[src/rtl/fpsu_issue_ctl.sv]
// Issue/completion controller between the scheduler, one FP unit and the ROB.
// Optional watchdog is compiled in when FPSU_ISSUE_WDOG_EN is defined.
module fpsu_issue_ctl #(
    parameter int DEPTH    = 8,
    parameter int WDOG_CYC = 255
) (
    input  logic         clk,
    input  logic         rst,
    input  logic         in_vld,
    output logic         in_rdy,
    input  logic [67:0]  in_A,
    input  logic [67:0]  in_B,
    input  logic [12:0]  in_op,
    input  logic [3:0]   in_en,
    input  logic [8:0]   in_rob,
    input  logic         flush,
    output logic [67:0]  u_A,
    output logic [67:0]  u_B,
    output logic [12:0]  u_op,
    output logic [3:0]   u_en,
    input  logic [13:0]  u_ret,
    input  logic         u_ret_en,
    output logic         cmp_vld,
    output logic [8:0]   cmp_rob,
    output logic [13:0]  cmp_ret,
    output logic [4:0]   fflags,
    output logic         busy,
    output logic         err_orphan,
    output logic         wdog_err
);

    localparam int PW = (DEPTH > 1) ? $clog2(DEPTH) : 1;
    localparam int CW = PW + 1;

    logic [CW-1:0] count, drain, count_nxt, drain_nxt;
    logic [CW-1:0] occupancy, count_after_pop, drain_after;
    logic [PW-1:0] wr_ptr, rd_ptr, wr_ptr_nxt, rd_ptr_nxt;
    logic [8:0]    tag_mem [DEPTH];

    logic accept;
    logic ret_to_drain;
    logic ret_pop;
    logic ret_orphan;
    logic cmp_fire;

    assign occupancy = count + drain;
    assign busy      = (occupancy != '0);
    assign in_rdy    = rst & (occupancy < CW'(DEPTH)) & ~flush;
    assign accept    = in_vld & in_rdy;

    // Completions retire flushed (draining) ops first, since the FP unit returns in order.
    assign ret_to_drain = u_ret_en & (drain != '0);
    assign ret_pop      = u_ret_en & (drain == '0) & (count != '0);
    assign ret_orphan   = u_ret_en & (drain == '0) & (count == '0);
    assign cmp_fire     = ret_pop & ~flush;

    assign count_after_pop = count - CW'(ret_pop);
    assign drain_after     = drain - CW'(ret_to_drain);

    always_comb begin
        count_nxt  = count;
        drain_nxt  = drain_after;
        wr_ptr_nxt = wr_ptr + PW'(accept);
        rd_ptr_nxt = rd_ptr;
        if (flush) begin
            drain_nxt  = drain_after + count_after_pop;
            count_nxt  = '0;
            rd_ptr_nxt = wr_ptr;
        end else begin
            count_nxt  = count_after_pop + CW'(accept);
            rd_ptr_nxt = rd_ptr + PW'(ret_pop);
        end
    end

    always_ff @(posedge clk or negedge rst) begin
        if (!rst) begin
            count      <= '0;
            drain      <= '0;
            wr_ptr     <= '0;
            rd_ptr     <= '0;
            u_A        <= '0;
            u_B        <= '0;
            u_op       <= '0;
            u_en       <= '0;
            cmp_vld    <= 1'b0;
            cmp_rob    <= '0;
            cmp_ret    <= '0;
            fflags     <= '0;
            err_orphan <= 1'b0;
        end else begin
            count   <= count_nxt;
            drain   <= drain_nxt;
            wr_ptr  <= wr_ptr_nxt;
            rd_ptr  <= rd_ptr_nxt;
            u_en    <= accept ? in_en : 4'd0;
            cmp_vld <= cmp_fire;
            if (accept) begin
                u_A  <= in_A;
                u_B  <= in_B;
                u_op <= in_op;
            end
            if (cmp_fire) begin
                cmp_rob <= tag_mem[rd_ptr];
                cmp_ret <= u_ret;
                fflags  <= fflags | u_ret[4:0];
            end
            if (ret_orphan) begin
                err_orphan <= 1'b1;
            end
        end
    end

    // Tag storage needs no reset: entries are only read behind the write pointer.
    always_ff @(posedge clk) begin
        if (accept) begin
            tag_mem[wr_ptr] <= in_rob;
        end
    end

`ifdef FPSU_ISSUE_WDOG_EN
    localparam int WW = (WDOG_CYC > 1) ? $clog2(WDOG_CYC + 1) : 1;
    logic [WW-1:0] wdog_cnt;

    always_ff @(posedge clk or negedge rst) begin
        if (!rst) begin
            wdog_cnt <= '0;
            wdog_err <= 1'b0;
        end else if (u_ret_en || !busy) begin
            wdog_cnt <= '0;
        end else if (wdog_cnt != WW'(WDOG_CYC)) begin
            wdog_cnt <= wdog_cnt + 1'b1;
            if (wdog_cnt == WW'(WDOG_CYC - 1)) begin
                wdog_err <= 1'b1;
            end
        end
    end
`else
    assign wdog_err = 1'b0;
`endif

endmodule

[config.mk]
export PLATFORM = asap7
export DESIGN_NAME = fpsu_issue_ctl
export DESIGN_NICKNAME = d
export VERILOG_FILES = /design/src/rtl/fpsu_issue_ctl.sv
export SDC_FILE = /design/constraint.sdc
export NUM_CORES = 1
export LEC_CHECK = 0
export BUFFER_PORTS_ARGS = -buffer_cell BUFx4_ASAP7_75t_R
export CAP_MARGIN = 40
export CORE_MARGIN = 2
export CORE_UTILIZATION = 50
export CORNER = WC
export CTS_BUF_LIST = BUFx8_ASAP7_75t_R BUFx16f_ASAP7_75t_R
export DETAILED_ROUTE_END_ITERATION = 7
export PLACE_DENSITY_LB_ADDON = 0.25
export SYNTH_ARGS = -nofsm -noshare
export SYNTH_HDL_FRONTEND = slang
export SYNTH_SLANG_ARGS = --single-unit
[constraint.sdc]
# times in ps, capacitances in fF
create_clock -name clk -period 671 [get_ports clk]
set_input_delay 134.2 -clock clk [delete_from_list [all_inputs] [get_ports clk]]
set_output_delay 134.2 -clock clk [all_outputs]
set_load 2 [all_outputs]
[asap7_excerpts/config.mk]
# From asap7/config.mk (excerpt)
# A value set with ?= is a default, which the design's own settings replace.
export DONT_USE_CELLS          = *x1p*_ASAP7* *xp*_ASAP7*
export DONT_USE_CELLS          += SDF* ICG*
export IO_PLACER_H             ?= M4
export IO_PLACER_V             ?= M5
export PLACE_DENSITY ?= 0.60
export MIN_ROUTING_LAYER       ?= M2
export MIN_CLK_ROUTING_LAYER   ?= M4
export MAX_ROUTING_LAYER       ?= M7
[asap7_excerpts/tech.lef]
# From asap7/lef/asap7_tech_1x_201209.lef (excerpt)
LAYER M1
  TYPE ROUTING ;
  DIRECTION VERTICAL ;
  PITCH 0.036 ;
  WIDTH 0.018 ;
END M1
LAYER M2
  TYPE ROUTING ;
  DIRECTION HORIZONTAL ;
  WIDTH 0.018 ;
  PITCH 0.045 0.036 ;
END M2
LAYER M3
  TYPE ROUTING ;
  DIRECTION VERTICAL ;
  PITCH 0.036 ;
  WIDTH 0.018 ;
END M3
LAYER M4
  TYPE ROUTING ;
  DIRECTION HORIZONTAL ;
  PITCH 0.048 ;
  WIDTH 0.024 ;
END M4
LAYER M5
  TYPE ROUTING ;
  DIRECTION VERTICAL ;
  PITCH 0.048 ;
  WIDTH 0.024 ;
END M5
LAYER M6
  TYPE ROUTING ;
  DIRECTION HORIZONTAL ;
  PITCH 0.064 ;
  WIDTH 0.032 ;
END M6
LAYER M7
  TYPE ROUTING ;
  DIRECTION VERTICAL ;
  PITCH 0.064 ;
  WIDTH 0.032 ;
  TYPE ROUTING ;
  DIRECTION VERTICAL ;
END M7
# From asap7/lef/asap7sc7p5t_28_R_1x_220121a.lef (excerpt)
SITE asap7sc7p5t
  CLASS CORE ;
  SIZE 0.054 BY 0.270 ;
END asap7sc7p5t
[asap7_excerpts/setRC.tcl]
# From asap7/setRC.tcl (excerpt)
# kohm/um and fF/um, for estimates until the routed wires are extracted.
set_layer_rc -layer M2 -resistance 4.62311E-02 -capacitance 1.84542E-01
set_layer_rc -layer M3 -resistance 3.63251E-02 -capacitance 1.53955E-01
set_layer_rc -layer M4 -resistance 2.03083E-02 -capacitance 1.89434E-01
set_layer_rc -layer M5 -resistance 1.93005E-02 -capacitance 1.71593E-01
set_layer_rc -layer M6 -resistance 1.18619E-02 -capacitance 1.76146E-01
set_layer_rc -layer M7 -resistance 1.25311E-02 -capacitance 1.47030E-01
set_wire_rc -signal -resistance 3.23151E-02 -capacitance 1.73323E-01
set_wire_rc -clock -resistance 5.13971E-02 -capacitance 1.44549E-01
[asap7_excerpts/cells.lib]
/* An excerpt, not the whole library; the values are those that the flow read. Cells: for some kinds
   of gate, the type with the most total area after synthesis (run 1). It also covers part of the
   worst setup path after layout (run 1). Delay tables are given for some arcs of that path, cut to
   the rows and columns near its slews and loads. Where several tables fit an arc's edges, the
   slowest sets its delay; tables that set no delay on this path are left out. The other tables are
   samples, cut to their first index points. Units and nominal conditions, the same in each file,
   are given once. Other cells, attributes and tables are omitted. */
/* asap7/lib/NLDM/asap7sc7p5t_AO_RVT_SS_nldm_211120.lib.gz */
library (asap7sc7p5t_AO_RVT_SS_nldm_211120) {
  delay_model : table_lookup;
  capacitive_load_unit (1,ff);
  leakage_power_unit : "1pW";
  time_unit : "1ps";
  voltage_unit : "1V";
  input_threshold_pct_fall : 50;
  input_threshold_pct_rise : 50;
  nom_temperature : 100;
  nom_voltage : 0.63;
  output_threshold_pct_fall : 50;
  output_threshold_pct_rise : 50;
  slew_lower_threshold_pct_fall : 10;
  slew_lower_threshold_pct_rise : 10;
  slew_upper_threshold_pct_fall : 90;
  slew_upper_threshold_pct_rise : 90;
  operating_conditions (PVT_0P63V_100C) {
    process : 1;
    temperature : 100;
    voltage : 0.63;
  }
  power_lut_template (power_template_7x7_x1) {
    variable_1 : input_transition_time;
    variable_2 : total_output_net_capacitance;
  }
  cell (AO21x1_ASAP7_75t_R) {
    area : 0.08748;
    leakage_power () {
      value : 1595.57;
    }
    pin (Y) {
      direction : output;
      function : "(A1 * A2) + (B)";
      internal_power () {
        related_pin : "B";
        when : "(!A1 * !A2)";
        rise_power (power_template_7x7_x1) {
          index_1 ("5, 10");
          index_2 ("0.72, 1.44, 2.88");
          values ( \
            "0.0825674, 0.085276, 0.087346", \
            "0.0801757, 0.0829891, 0.0852547" \
          );
        }
      }
    }
    pin (A1) {
      direction : input;
      capacitance : 0.514506;
      rise_capacitance : 0.514506;
      fall_capacitance : 0.50706;
    }
    pin (A2) {
      direction : input;
      capacitance : 0.528252;
      rise_capacitance : 0.528014;
      fall_capacitance : 0.528252;
    }
    pin (B) {
      direction : input;
      capacitance : 0.529141;
      rise_capacitance : 0.525341;
      fall_capacitance : 0.529141;
    }
  }
}
/* asap7/lib/NLDM/asap7sc7p5t_INVBUF_RVT_SS_nldm_220122.lib.gz */
library (asap7sc7p5t_INVBUF_RVT_SS_nldm_211120) {
  lu_table_template (delay_template_7x7_x1) {
    variable_1 : input_net_transition;
    variable_2 : total_output_net_capacitance;
  }
  cell (BUFx6f_ASAP7_75t_R) {
    area : 0.1458;
    pin (Y) {
      direction : output;
      function : "A";
      timing () {
        related_pin : "A";
        timing_sense : positive_unate;
        timing_type : combinational;
        cell_fall (delay_template_7x7_x1) {
          index_1 ("10, 20");
          index_2 ("2.88, 5.76, 11.52");
          values ( \
            "25.3251, 28.6431, 34.2268", \
            "28.8082, 32.1925, 37.8381" \
          );
        }
      }
    }
    pin (A) {
      direction : input;
      capacitance : 1.11924;
      rise_capacitance : 1.11924;
      fall_capacitance : 1.11802;
    }
  }
}
/* asap7/lib/NLDM/asap7sc7p5t_SEQ_RVT_SS_nldm_220123.lib */
library (asap7sc7p5t_SEQ_RVT_SS_nldm_220123) {
  lu_table_template (delay_template_7x7) {
    variable_1 : input_net_transition;
    variable_2 : total_output_net_capacitance;
  }
  power_lut_template (passive_power_template_7x1) {
    variable_1 : input_transition_time;
  }
  cell (DFFASRHQNx1_ASAP7_75t_R) {
    area : 0.37908;
    leakage_power () {
      value : 4004.39;
    }
    pin (QN) {
      direction : output;
      function : "IQN";
      timing () {
        related_pin : "CLK";
        timing_sense : non_unate;
        timing_type : rising_edge;
        cell_fall (delay_template_7x7) {
          index_1 ("10, 20, 40");
          index_2 ("0.72, 1.44, 2.88");
          values ( \
            "82.1774, 91.5516, 105.75", \
            "85.879, 95.2297, 109.433", \
            "92.7843, 102.134, 116.347" \
          );
        }
      }
    }
    pin (CLK) {
      direction : input;
      capacitance : 0.433982;
      rise_capacitance : 0.433982;
      fall_capacitance : 0.433396;
      internal_power () {
        when : "(!D * !RESETN * !SETN * !QN)";
        rise_power (passive_power_template_7x1) {
          index_1 ("5, 10");
          values ( \
            "0.212268, 0.210696" \
          );
        }
      }
    }
    pin (D) {
      direction : input;
      capacitance : 0.527811;
      rise_capacitance : 0.527811;
      fall_capacitance : 0.521693;
    }
    pin (RESETN) {
      direction : input;
      capacitance : 0.704025;
      rise_capacitance : 0.704025;
      fall_capacitance : 0.701066;
    }
    pin (SETN) {
      direction : input;
      capacitance : 1.02641;
      rise_capacitance : 1.02641;
      fall_capacitance : 1.0259;
    }
    ff (IQN,IQNN) {
      clear : "!SETN";
      clocked_on : "CLK";
      next_state : "!D";
      preset : "!RESETN";
    }
  }
}
/* asap7/lib/NLDM/asap7sc7p5t_SIMPLE_RVT_SS_nldm_211120.lib.gz */
library (asap7sc7p5t_SIMPLE_RVT_SS_nldm_211120) {
  lu_table_template (delay_template_7x7_x1) {
    variable_1 : input_net_transition;
    variable_2 : total_output_net_capacitance;
  }
  cell (AND3x1_ASAP7_75t_R) {
    area : 0.08748;
    leakage_power () {
      value : 1507.8;
    }
    pin (Y) {
      direction : output;
      function : "(A * B * C)";
    }
    pin (A) {
      direction : input;
      capacitance : 0.548668;
      rise_capacitance : 0.547046;
      fall_capacitance : 0.548668;
    }
    pin (B) {
      direction : input;
      capacitance : 0.511133;
      rise_capacitance : 0.511133;
      fall_capacitance : 0.501984;
    }
    pin (C) {
      direction : input;
      capacitance : 0.510343;
      rise_capacitance : 0.510343;
      fall_capacitance : 0.499426;
    }
  }
  cell (FAx1_ASAP7_75t_R) {
    area : 0.20412;
    pin (CON) {
      direction : output;
      function : "(!A * !B) + (!A * !CI) + (!B * !CI)";
      timing () {
        related_pin : "CI";
        timing_sense : negative_unate;
        timing_type : combinational;
        when : "(!A * B)";
        cell_rise (delay_template_7x7_x1) {
          index_1 ("10, 20, 40");
          index_2 ("1.44, 2.88, 5.76");
          values ( \
            "38.8267, 57.3897, 94.336", \
            "41.5366, 60.1928, 97.097", \
            "47.5405, 66.3862, 103.154" \
          );
        }
      }
    }
    pin (SN) {
      direction : output;
      function : "(A * B * !CI) + (A * !B * CI) + (!A * B * CI) + (!A * !B * !CI)";
    }
    pin (A) {
      direction : input;
      capacitance : 1.68142;
      rise_capacitance : 1.68142;
      fall_capacitance : 1.67812;
    }
    pin (B) {
      direction : input;
      capacitance : 1.83977;
      rise_capacitance : 1.83875;
      fall_capacitance : 1.83977;
    }
    pin (CI) {
      direction : input;
      capacitance : 1.3961;
      rise_capacitance : 1.3915;
      fall_capacitance : 1.3961;
    }
  }
  cell (OR2x2_ASAP7_75t_R) {
    area : 0.08748;
    pin (Y) {
      direction : output;
      function : "(A) + (B)";
      timing () {
        related_pin : "B";
        timing_sense : positive_unate;
        timing_type : combinational;
        cell_fall (delay_template_7x7_x1) {
          index_1 ("5, 10, 20, 40, 80");
          index_2 ("1.44, 2.88");
          values ( \
            "34.7275, 39.9326", \
            "35.9717, 41.1937", \
            "38.7949, 44.0292", \
            "45.0362, 50.2291", \
            "54.9314, 60.3567" \
          );
        }
      }
    }
    pin (A) {
      direction : input;
      capacitance : 0.473034;
      rise_capacitance : 0.464643;
      fall_capacitance : 0.473034;
    }
    pin (B) {
      direction : input;
      capacitance : 0.486821;
      rise_capacitance : 0.486821;
      fall_capacitance : 0.485815;
    }
  }
  cell (XNOR2x1_ASAP7_75t_R) {
    area : 0.17496;
    pin (Y) {
      direction : output;
      function : "(A * B) + (!A * !B)";
      timing () {
        related_pin : "B";
        timing_sense : negative_unate;
        timing_type : combinational;
        when : "!A";
        cell_fall (delay_template_7x7_x1) {
          index_1 ("20, 40, 80");
          index_2 ("1.44, 2.88");
          values ( \
            "18.8451, 25.4133", \
            "23.1588, 30.4299", \
            "29.6265, 38.47" \
          );
        }
      }
    }
    pin (A) {
      direction : input;
      capacitance : 1.3931;
      rise_capacitance : 1.38115;
      fall_capacitance : 1.3931;
    }
    pin (B) {
      direction : input;
      capacitance : 1.40192;
      rise_capacitance : 1.39616;
      fall_capacitance : 1.40192;
    }
  }
}
======== Use of the excerpt's cells after synthesis (run 1) ========
instances and area
  cell                           number  area of all instances (um2)
  DFFASRHQNx1                    197     74.679
  AO21x1                         191     16.709
  AND3x1                         159     13.909
  BUFx6f                         11      1.604
  OR2x2                          15      1.312
  FAx1                           3       0.612
  XNOR2x1                        2       0.350
  types not in the excerpt (32)  702     70.669
  all cells                      1280    179.844

======== Cell delays on the worst setup path of the routed design (run 1) ========
Loads are pin plus wire capacitance. Wire resistance can move a delay away from a plain table lookup.
launch
  path type ............................... register to output
  launch clock arrival .................... 115.9 ps
arcs
  cell         timing arc  edge in and out  input wire delay (ps)  slew at the input (ps)  fanout  load capacitance (fF)  arc delay (ps)  output arrival (ps)
  DFFASRHQNx1  CLK to QN   rise to fall     0.0                    23.1                    2       1.11                   91.9            207.9
  OR2x2        B to Y      fall to fall     0.0                    39.7                    2       1.19                   44.0            251.9
  MAJx2        A to Y      fall to fall     0.1                    16.3                    1       1.62                   42.9            294.9
  FAx1         CI to CON   fall to rise     0.1                    20.3                    1       1.58                   43.4            338.5
  XNOR2x1      B to Y      rise to rise     0.1                    86.8                    2       2.18                   51.5            390.1
  XNOR2x1      B to Y      rise to fall     0.2                    57.5                    3       2.58                   32.2            422.4
  AO21x1       B to Y      fall to fall     0.2                    39.0                    1       0.54                   38.2            460.8
  OR2x2        B to Y      fall to fall     0.0                    13.7                    1       1.27                   36.4            497.2
  BUFx6f       A to Y      fall to fall     0.1                    16.9                    1       3.08                   27.7            525.1
end of the path
  arrival ................................. 526.0 ps
  data required time ...................... 536.8 ps
  slack ................................... 10.8 ps

==> out/summary.txt, run 1 <==
Outcome = completed
Die width = 23.0 um
Area Growth Syn to Fin = 28.9%
Clock power frac = 16.8%
Fin crit share = 98.4%
Psw = 579 uW
Final setup viols = 0
Initial DRC count = 391
Avg WL per Cell = 2.36 um
Ant diodes = 0
Clk Latency, worst-skew pair = 116 ps
Setup CP Type = flip-flop to output port
Hold crit path type = input port to asynchronous set/reset pin
Placer Congestion = 0.578
Port buffer count = 365
RSZ-0062 raised after global routing = yes
CP arrival = 526 ps
Setup TNS Final = 0 ps
Worst-Margin Slew = 234 ps
Pleak = 2.53 uW
Reg power frac = 38.8%
Antenna viol nets, final = 0
Proportion of layout cells with a drive suffix above 1 = 33.2%
M2 wire length = 1580 um
Starting Density = 51.1%
DRT Pass-1 Iters = 4
Slew Viols, Final = 0
Fin area = 232 um^2
Peak VDD IR = 0.00217 V
Number of global-route vias before repair = 11960
Layout Skew = 8.57 ps
Final Power = 1810 uW
GRT Total Usage = 10.2%
DIE HEIGHT = 23.0 um
Combinational share of power = 44.4%
Synth Register Bits = 269
Crit path max fanout = 3
Period minus WS final = 660 ps
Relative slew slack = 27.0%
Vias per inst = 6.84
H-tree levels = 2
Hold Vio Cnt, Final = 0
Rows = 69
Synthesis Warnings = 1
Largest net degree at the start of global routing = 90
Int Power = 1230 uW
Total wire length = 4650 um
Total core area = 352 um^2
Max_cap viols = 0
Post-DP HPWL = 3430 um
Ys async rst share = 73.2%
Die area = 527 um^2
Net Sw Frac = 31.9%
Overflow after GRT = 0
Clock sink count = 269
Startpoint Class = flip-flop
Clk buf depth = 3
Via count = 13487
CTS Hold Bufs = 0
Fmax achieved = 1.51 GHz
Cell Area, Placed = 223 um^2
Detailed-route DRC error count = 0
CTS tree = done
Ports = 367
First-pass GRT wire length = 6930 um
Worst-path clk slew = 23 ps
Required @ worst endpoint = 537 ps
Cells after Synth = 1280
Crit path capture type = output port
Detail Route M3 WL = 1990 um
Root Buffer = BUFx8
TritonCTS Buffers = 34
Unique masters post-synth = 39
Final nets = 1993
Ys flop type = DFFASRHQNx1
PwrDens = 7830 nW/um^2
Post-layout util = 65.9%
DR WL M4 = 659 um
Synth Cell Area = 180 um^2
Final hold slack = 19.5 ps
Sequential-to-total area share from yosys stat = 53.2%
Fill cells = 1834
Mean post-synth cell area = 0.141 um^2
-- final cells by class --
type / count / area (um^2) / share of cell area [%]
Inverter: 222 / 9.72 / 4.19
Clock inverter: 18 / 0.904 / 0.390
Tap cell: 138 / 4.02 / 1.74
Clock buffer: 42 / 7.49 / 3.23
Multi-Input combinational cell: 691 / 65.5 / 28.3
Sequential cell: 269 / 95.7 / 41.3
Timing Repair Buffer: 393 / 39.9 / 17.2
Tie cell: 198 / 8.66 / 3.73
-- power groups by stage --
stage	registers, uW	logic, uW	clock network [uW]
2_1_floorplan	703	518	0
3_3_place_gp	714	794	0
3_5_place_dp	715	800	0
4_1_cts	705	807	308
5_1_grt	714	843	322
6_report	705	805	305
-- sequential cells by signal, summed over array words and instances, names as in the netlist --
| register | flops |
|---|---|
| rd_ptr | 3 |
| err_orphan | 1 |
| u_A | 68 |
| u_B | 68 |
| cmp_vld | 1 |
| cmp_rob | 9 |
| wr_ptr | 3 |
| drain | 4 |
| count | 4 |
| fflags | 5 |
| tag_mem | 72 |
| u_en | 4 |
| cmp_ret | 14 |
| u_op | 13 |
-- what timing repair did --
item                                    CTS  global route
gates resized for setup                   1             3
setup buffers                             4             3
hold endpoints to repair                  0             0
endpoints found under the setup margin    2             2
pin swaps                                 4             3
-- final timing paths --
check                              start            end  slack (ps)  depth (start not counted)
setup / recovery                count[0]           busy          11                          8
hold / removal                       rst        u_B[44]          19                          1
setup reg to reg                drain[0]       drain[3]          28                         12
hold reg to reg            tag_mem[6][8]  tag_mem[6][8]          97                          2
max in group asynchronous            rst         u_A[2]         316                          3
min in group clk                in_en[0]        u_en[0]          53                          2
-- Yosys cell counts, types with 2 or more instances --
cell type | number | area share (%)
XOR2x2 | 2 | 0.18
NAND3x1 | 2 | 0.18
DFFHQNx1 | 72 | 12
OA211x2 | 30 | 1.9
OR5x2 | 3 | 0.22
AO21x1 | 191 | 9.3
BUFx2 | 57 | 2.3
NAND2x1 | 104 | 5.1
XNOR2x2 | 10 | 0.89
OR5x1 | 3 | 0.19
OA21x2 | 89 | 5.1
FAx1 | 3 | 0.34
BUFx4f | 3 | 0.19
INVx1 | 221 | 5.4
BUFx12f | 3 | 0.44
OR2x2 | 15 | 0.73
AND2x2 | 9 | 0.44
NAND2x2 | 3 | 0.24
AOI21x1 | 2 | 0.13
OR4x2 | 2 | 0.13
OAI21x1 | 11 | 0.71
XNOR2x1 | 2 | 0.19
NOR2x1 | 29 | 1.4
AND3x1 | 159 | 7.7
BUFx6f | 11 | 0.89
OR3x1 | 14 | 0.68
BUFx3 | 22 | 1.1
DFFASRHQNx1 | 197 | 42
-- per-layer routing --
metal	part of all wire [%]	track usage, %
M2	34	22.0
M3	43	18.3
M4	14	5.34
M5	9.0	5.25
M6	0	0
M7	0	0
-- cell families after synthesis --
group           after synthesis  share of synthesized area [%]
flops                       269                           53.2
compound gates              324                           17.2
buf+inv                     318                           10.3
other cells                   2                         0.0486
simple gates                348                           17.5
xor+xnor                     15                           1.36
fa+ha+maj                     4                          0.413
-- cell usage in the layout, fill, tap and decap left out, drive strengths merged, types with 6 or more instances in the layout --
cell,instances
OR3,14
AND2,10
OR2,15
OR5,6
NAND2,107
BUF,435
AND3,159
DFFASRHQN,197
NOR2,29
DFFHQN,72
OA211,30
AO21,191
OAI21,11
INV,240
TIEHI,197
XNOR2,12
OA21,89
-- through the flow --
stage | worst slack [ps] | std cells
after floorplan | 75.1 | 1476
final | 10.8 | 1971
after global routing | -9.66 | 1971
after global placement | 67.6 | 1904
after CTS | 4.54 | 1968
after detailed placement | 55.6 | 1904
-- critical path, cell delays in order (launching register included) --
cell         delay, ps
DFFASRHQNx1         92
OR2x2               44
MAJx2               43
FAx1                43
XNOR2x1             51
XNOR2x1             32
AO21x1              38
OR2x2               36
BUFx6f              28
No activity file was read; power rests on OpenSTA's default activity.
==> run 2, diff against run 1 <==
--- a/config.mk
+++ b/config.mk
@@ -7,6 +7,7 @@
 export LEC_CHECK = 0
 export BUFFER_PORTS_ARGS = -buffer_cell BUFx4_ASAP7_75t_R
 export CAP_MARGIN = 40
+export CORE_ASPECT_RATIO = 0.7
 export CORE_MARGIN = 2
 export CORE_UTILIZATION = 50
 export CORNER = WC
==> constraint.sdc (replaced) <==
# times in ps, capacitances in fF
create_clock -name clk -period 640 [get_ports clk]
set_input_delay 128 -clock clk [delete_from_list [all_inputs] [get_ports clk]]
set_output_delay 128 -clock clk [all_outputs]
set_load 2 [all_outputs]
==> run 2 against run 1 <==
  * The flow now finishes with violations (setup timing)
  * Die area increased by 0.46%
  * Via count increased by 0.85%
  * Critical path depth unchanged
  * Power increased by 2.9%
  * Cell area decreased by 0.69%
  * Sequential share of layout area increased by 0.28 points
  * Clock power decreased by 11%
  * Clock skew increased by 1.2 ps
  * Largest cell class unchanged
==> out/summary.txt, run 2 (synthesis results as in run 1) <==
Root Buffer = BUFx8
Crit path capture type = output port
DIE HEIGHT = 19.9 um (-13%)
Int Power = 1260 uW (+2.0%)
Combinational share of power = 45.9% (+1.5 points)
Hold crit path type = input port to asynchronous set/reset pin
Reg-to-reg slack, setup = 19 ps (-9 ps)
Die area = 530 um^2 (+0.46%)
Commonest non-fill, non-tap cell in the layout = BUFx4
Largest register FFs = 72 (unchanged)
TritonCTS Buffers = 16 (-53%)
Clock power frac = 14.6% (-2.2 points)
Via count = 13601 (+0.85%)
Avg WL per Cell = 2.49 um (+5.5%)
Reg power frac = 39.5% (+0.7 points)
Outcome = finished with violations
Area Growth Syn to Fin = 28.1%
Startpoint Class = flip-flop
Detail Route M3 WL = 2050 um (+3.2%)
Critical path launch point = count[0]
Ant diodes = 0 (unchanged)
PwrDens = 8110 nW/um^2 (+3.6%)
Fill cells = 1874 (+2.2%)
Initial DRC count = 426 (+9.0%)
DRT Pass-1 Iters = 4 (unchanged)
Required @ worst endpoint = 512 ps (-25 ps)
CTS tree = done
Vias per inst = 7.04 (+2.9%)
Clock sink count = 269 (unchanged)
Post-DP HPWL = 3630 um (+5.8%)
Largest net degree at the start of global routing = 79 (-12%)
Final setup viols = 2 (+2)
Rows = 58 (-16%)
Detailed-route DRC error count = 0 (unchanged)
Psw = 607 uW (+4.9%)
Worst-Margin Slew = 251 ps (+17.2 ps)
Period minus WS final = 662 ps
CTS Hold Bufs = 0 (unchanged)
Worst-path clk slew = 23 ps (about the same)
DR WL M4 = 648 um (-1.7%)
Clk buf depth = 3 (unchanged)
Die width = 26.7 um (+16%)
Final hold slack = 15.0 ps (-4.54 ps)
Setup crit end = busy
CP arrival = 534 ps (+8 ps)
R2R Path Start = count[0]
Total wire length = 4800 um (+3.4%)
Fin crit share = 103%
Port buffer count = 365 (unchanged)
Most frequent cells in the layout = 362 x BUFx4, 223 x INVx1, 197 x DFFASRHQNx1, 197 x TIEHIx1, 191 x AO21x1
Starting Density = 50.9% (-0.20 points)
Fmax achieved = 1.51 GHz
Final nets = 1989 (-0.20%)
M2 wire length = 1590 um (+0.95%)
Number of global-route vias before repair = 11728 (-1.9%)
Placer Congestion = 0.559 (-3.3%)
Max_cap viols = 0 (unchanged)
First-pass GRT wire length = 6980 um (+0.84%)
Crit path max fanout = 4 (+1)
Setup CP Type = flip-flop to output port
Ports = 367 (unchanged)
Pleak = 2.53 uW (+0.20%)
H-tree levels = 1 (-1)
Top reg by flops = tag_mem
Violated checks = setup timing
Clk Latency, worst-skew pair = 119 ps (+3 ps)
Antenna viol nets, final = 0 (unchanged)
Cell Area, Placed = 223 um^2 (+0.20%)
Hold Vio Cnt, Final = 0 (unchanged)
Layout Skew = 9.73 ps (+1.16 ps)
Slew Viols, Final = 0 (unchanged)
RSZ-0062 raised after global routing = yes
Worst R2R End = count[3]
Top Layer Used = M5
Net Sw Frac = 32.5% (+0.61 points)
Proportion of layout cells with a drive suffix above 1 = 33.1% (-0.057 points)
GRT Total Usage = 10.4% (+0.19 points)
Fin area = 230 um^2 (-0.69%)
Total core area = 353 um^2 (+0.39%)
Reg2reg path depth = 11 (-1)
Overflow after GRT = 0 (unchanged)
Biggest regs = tag_mem: 72 flops, u_A: 68 flops, u_B: 68 flops
Peak VDD IR = 0.00297 V (+37%)
Relative slew slack = 21.6% (-5.4 points)
Final worst setup slack = -22.1 ps (-33.0 ps)
## run 2: worst min-delay path by stage
stage          cells after the start  slack (ps)            end     startpoint
2_1_floorplan                      2          94  tag_mem[6][7]  tag_mem[6][7]
3_3_place_gp                       2          97  tag_mem[6][0]  tag_mem[6][0]
3_5_place_dp                       2          97  tag_mem[6][8]  tag_mem[6][8]
4_1_cts                            1          13       drain[1]            rst
5_1_grt                            1          10       count[2]            rst
6_report                           1          15       count[2]            rst
## run 2: routing by layer
metal,up-vias,global-route usage [%]
M1,4931,-
M2,7268,22.8
M3,1067,19.2
M4,335,4.57
M5,0,5.16
M6,0,0
M7,-,0
## run 2: through the flow
stage,power [uW],util (%),instances,setup WS (ps),TNS (ps)
2_1_floorplan,1280,-,1476,44.1,0
3_3_place_gp,1590,63.2,1895,51.3,0
3_5_place_dp,1600,63.2,1895,32.5,0
4_1_cts,1870,65.0,1928,-25.6,-50.9
5_1_grt,1930,65.2,1931,-43.7,-87.8
6_report,1870,65.2,1931,-22.1,-41.5
## run 2: area by class of cell
cell class,count,area [um^2],area share [%]
flip-flops and latches,269,95.7,41.5
well taps,116,3.38,1.47
inverters,222,9.72,4.22
repair buffers,407,41.4,18.0
clock inverters,9,0.539,0.234
clock buffers,19,5.37,2.33
multi-input cells,691,65.6,28.5
tie cells,198,8.66,3.76
## run 2: power by group through the flow
stage	clock (uW)	combinational, uW	sequential, uW
final	272	857	738
after floorplan	0	543	737
after detailed placement	0	847	750
after global routing	287	897	747
after CTS	276	856	739
after global placement	0	842	748
## run 2: worst max-delay path, cell delays in order (launching register included)
cell         delay, ps
DFFASRHQNx1         92
OR2x2               43
MAJx2               43
FAx1                44
XNOR2x1             53
XNOR2x1             51
AO21x1              33
OR2x2               30
BUFx6f              25
## run 2: repair_timing
action	in CTS	in global routing
setup buffers	5	3
resized for setup	4	9
setup endpoints to repair	2	31
pin swaps	5	1
==> run 3, diff against run 2 <==
--- a/config.mk
+++ b/config.mk
@@ -13,6 +13,7 @@
 export CORNER = WC
 export CTS_BUF_LIST = BUFx8_ASAP7_75t_R BUFx16f_ASAP7_75t_R
 export DETAILED_ROUTE_END_ITERATION = 7
+export MAX_ROUTING_LAYER = M5
 export PLACE_DENSITY_LB_ADDON = 0.25
 export SYNTH_ARGS = -nofsm -noshare
 export SYNTH_HDL_FRONTEND = slang
==> run 3 against run 2 <==
  * The flow still finishes with violations (setup timing)
  * Combinational power is 0.6% lower
  * Global-route usage is 3.2 points higher
  * Clock skew is 2.0 ps higher
  * Cell area hardly changed
  * Sequential share of layout area hardly changed
  * Fmax is 0.27% higher
  * Power is 0.75% higher
  * Setup slack better by 1.8 ps
  * Wire length is 0.75% higher
  * Utilization hardly changed
==> out/summary.txt, run 3 (synthesis results as in run 1) <==
Outcome = finished with violations
Violated checks = setup timing
Largest register FFs = 72 (unchanged)
Die width = 26.7 um (unchanged)
Slew Viols, Final = 0 (unchanged)
Setup TNS Final = -39.1 ps (+2.46 ps)
Clock power frac = 15.5% (+0.9 points)
GRT Total Usage = 13.6% (+3.2 points)
Root Buffer = BUFx8
Setup CP Type = flip-flop to output port
Reg power frac = 39.3% (-0.2 points)
Area Growth Syn to Fin = 28.1% (about the same)
Starting Density = 50.9% (unchanged)
Post-DP HPWL = 3660 um (+0.75%)
Required @ worst endpoint = 512 ps (about the same)
H-tree levels = 1 (unchanged)
Vias per inst = 7.07 (+0.40%)
Fin crit share = 103% (-0.28 points)
Net Sw Frac = 32.5% (about the same)
Fmax achieved = 1.51 GHz (+0.27%)
Pre-CTS setup slack = 42.2 ps (+9.75 ps)
Layout Skew = 11.7 ps (+1.97 ps)
Final worst setup slack = -20.3 ps (+1.81 ps)
Crit path max fanout = 4 (unchanged)
Via count = 13627 (+0.19%)
Proportion of layout cells with a drive suffix above 1 = 33.0% (-0.093 points)
Detail Route M3 WL = 2130 um (+3.8%)
DRT Pass-1 Iters = 4 (unchanged)
Crit path cell chain = OR2x2 > MAJx2 > FAx1 > XNOR2x1 > XNOR2x1 > AO21x1 > OR2x2 > BUFx6f
Biggest regs = tag_mem: 72 flops, u_A: 68 flops, u_B: 68 flops
TritonCTS Buffers = 16 (unchanged)
Clock sink count = 269 (unchanged)
Clk buf depth = 3 (unchanged)
Port buffer count = 365 (unchanged)
Fin area = 230 um^2 (about the same)
Crit-path slowest cell = DFFASRHQNx1
Avg WL per Cell = 2.51 um (+0.96%)
Placer Congestion = 0.628 (+12%)
Startpoint Class = flip-flop
PwrDens = 8170 nW/um^2 (+0.72%)
Relative slew slack = 19.6% (-2.0 points)
Combinational share of power = 45.3% (-0.6 points)
Initial DRC count = 442 (+3.8%)
Placed insts = 1895 (unchanged)
Overflow after GRT = 0 (unchanged)
Antenna viol nets, final = 0 (unchanged)
M2 wire length = 1640 um (+2.8%)
Finished Layout Cells = 1927 (-0.21%)
Pleak = 2.53 uW (-0.10%)
Ports = 367 (unchanged)
Max_cap viols = 0 (unchanged)
Largest net degree at the start of global routing = 77 (-2.5%)
Clk Latency, worst-skew pair = 122 ps (+3 ps)
Cell Area, Placed = 223 um^2 (unchanged)
DIE HEIGHT = 19.9 um (unchanged)
Worst-path clk slew = 23 ps (about the same)
First-pass GRT wire length = 7000 um (+0.27%)
CTS tree = done
RSZ-0062 raised after global routing = yes
Total wire length = 4840 um (+0.75%)
Rows = 58 (unchanged)
Most frequent cells in the layout = 362 x BUFx4, 221 x INVx1, 197 x DFFASRHQNx1, 197 x TIEHIx1, 191 x AO21x1
Max stage delay on crit path = 93 ps (about the same)
Top reg by flops = tag_mem
Peak VDD IR = 0.00312 V (+4.9%)
CTS Hold Bufs = 0 (unchanged)
Number of global-route vias before repair = 11825 (+0.83%)
Int Power = 1270 uW (+0.70%)
CP arrival = 532 ps (-2 ps)
Psw = 612 uW (+0.84%)
Hold Vio Cnt, Final = 0 (unchanged)
Total core area = 353 um^2 (unchanged)
Commonest non-fill, non-tap cell in the layout = BUFx4
Worst-Margin Slew = 257 ps (+6.39 ps)
Detailed-route DRC error count = 0 (unchanged)
Final nets = 1985 (-0.20%)
Final setup viols = 2 (unchanged)
DR WL M4 = 580 um (-10%)
Crit path capture type = output port
Final hold slack = 9.42 ps (-5.53 ps)
Ant diodes = 0 (unchanged)
Period minus WS final = 660 ps (-1.81 ps)
Hold crit path type = input port to asynchronous set/reset pin
Die area = 530 um^2 (unchanged)
## run 3: cell count changes in the layout (fill, tap and decap cells not counted), moves of 2 or more
cell	change
INVx5	+2
BUFx2	-3
BUFx6f	+2
BUFx10	-2
INVx2	-3
INVx1	-2
BUFx8	+3
## run 3: path summary, 6_finish.rpt
check,start,to,slack (ps),cells after the start
setup / recovery,drain[0],busy,-20,8
hold / removal,rst,u_op[12],9,1
setup reg to reg,drain[0],u_B[35],18,9
hold reg to reg,tag_mem[6][6],tag_mem[6][6],97,2
max in group asynchronous,rst,u_A[16],444,2
min in group clk,in_en[1],u_en[1],41,2
## run 3: routing by layer
metal | share of wire (%) | up-vias | GRT usage, %
M1 | - | 4923 | -
M4 | 12 | 327 | 3.18
M2 | 34 | 7306 | 23.7
M6 | 0 | 0 | -
M5 | 10 | 0 | 5.16
M7 | 0 | - | -
M3 | 44 | 1071 | 19.7
## run 3: stage by stage
stage	total power, uW	util, %
finish	1880	65.2
global route	1940	65.2
CTS	1890	65.2
detailed placement	1600	63.2
global placement	1590	63.2
floorplan	1280	-
## run 3: power by group through the flow
stage	clock network [uW]	logic [uW]	registers, uW
finish	291	852	739
CTS	294	857	739
global placement	0	842	748
floorplan	0	543	737
global route	304	892	748
detailed placement	0	848	750
## run 3: critical path: cells and delay by family, from the launching register on
family,cells,cell delay (ps)
AO/OA/AOI/OAI,1,33
adder cells (fa/ha/maj),2,86
flip-flops,1,93
XOR/XNOR,2,101
AND/OR/NAND/NOR,2,73
buffers and inverters,1,25
## run 3: cell type report
cell class | instances | area [um^2]
Clock inverter | 6 | 0.729
Timing Repair Buffer | 403 | 40.8
Clock buffer | 22 | 5.89
Sequential cell | 269 | 95.7
Multi-Input combinational cell | 691 | 65.5
Fill cell | 1857 | 123
Inverter | 222 | 9.72
Tap cell | 116 | 3.38
Tie cell | 198 | 8.66
## run 3: timing repair
action | in CTS | in global routing
resized for setup | 4 | 1
endpoints found under the setup margin | 2 | 18
setup buffers | 4 | 0
pin swaps | 5 | 0
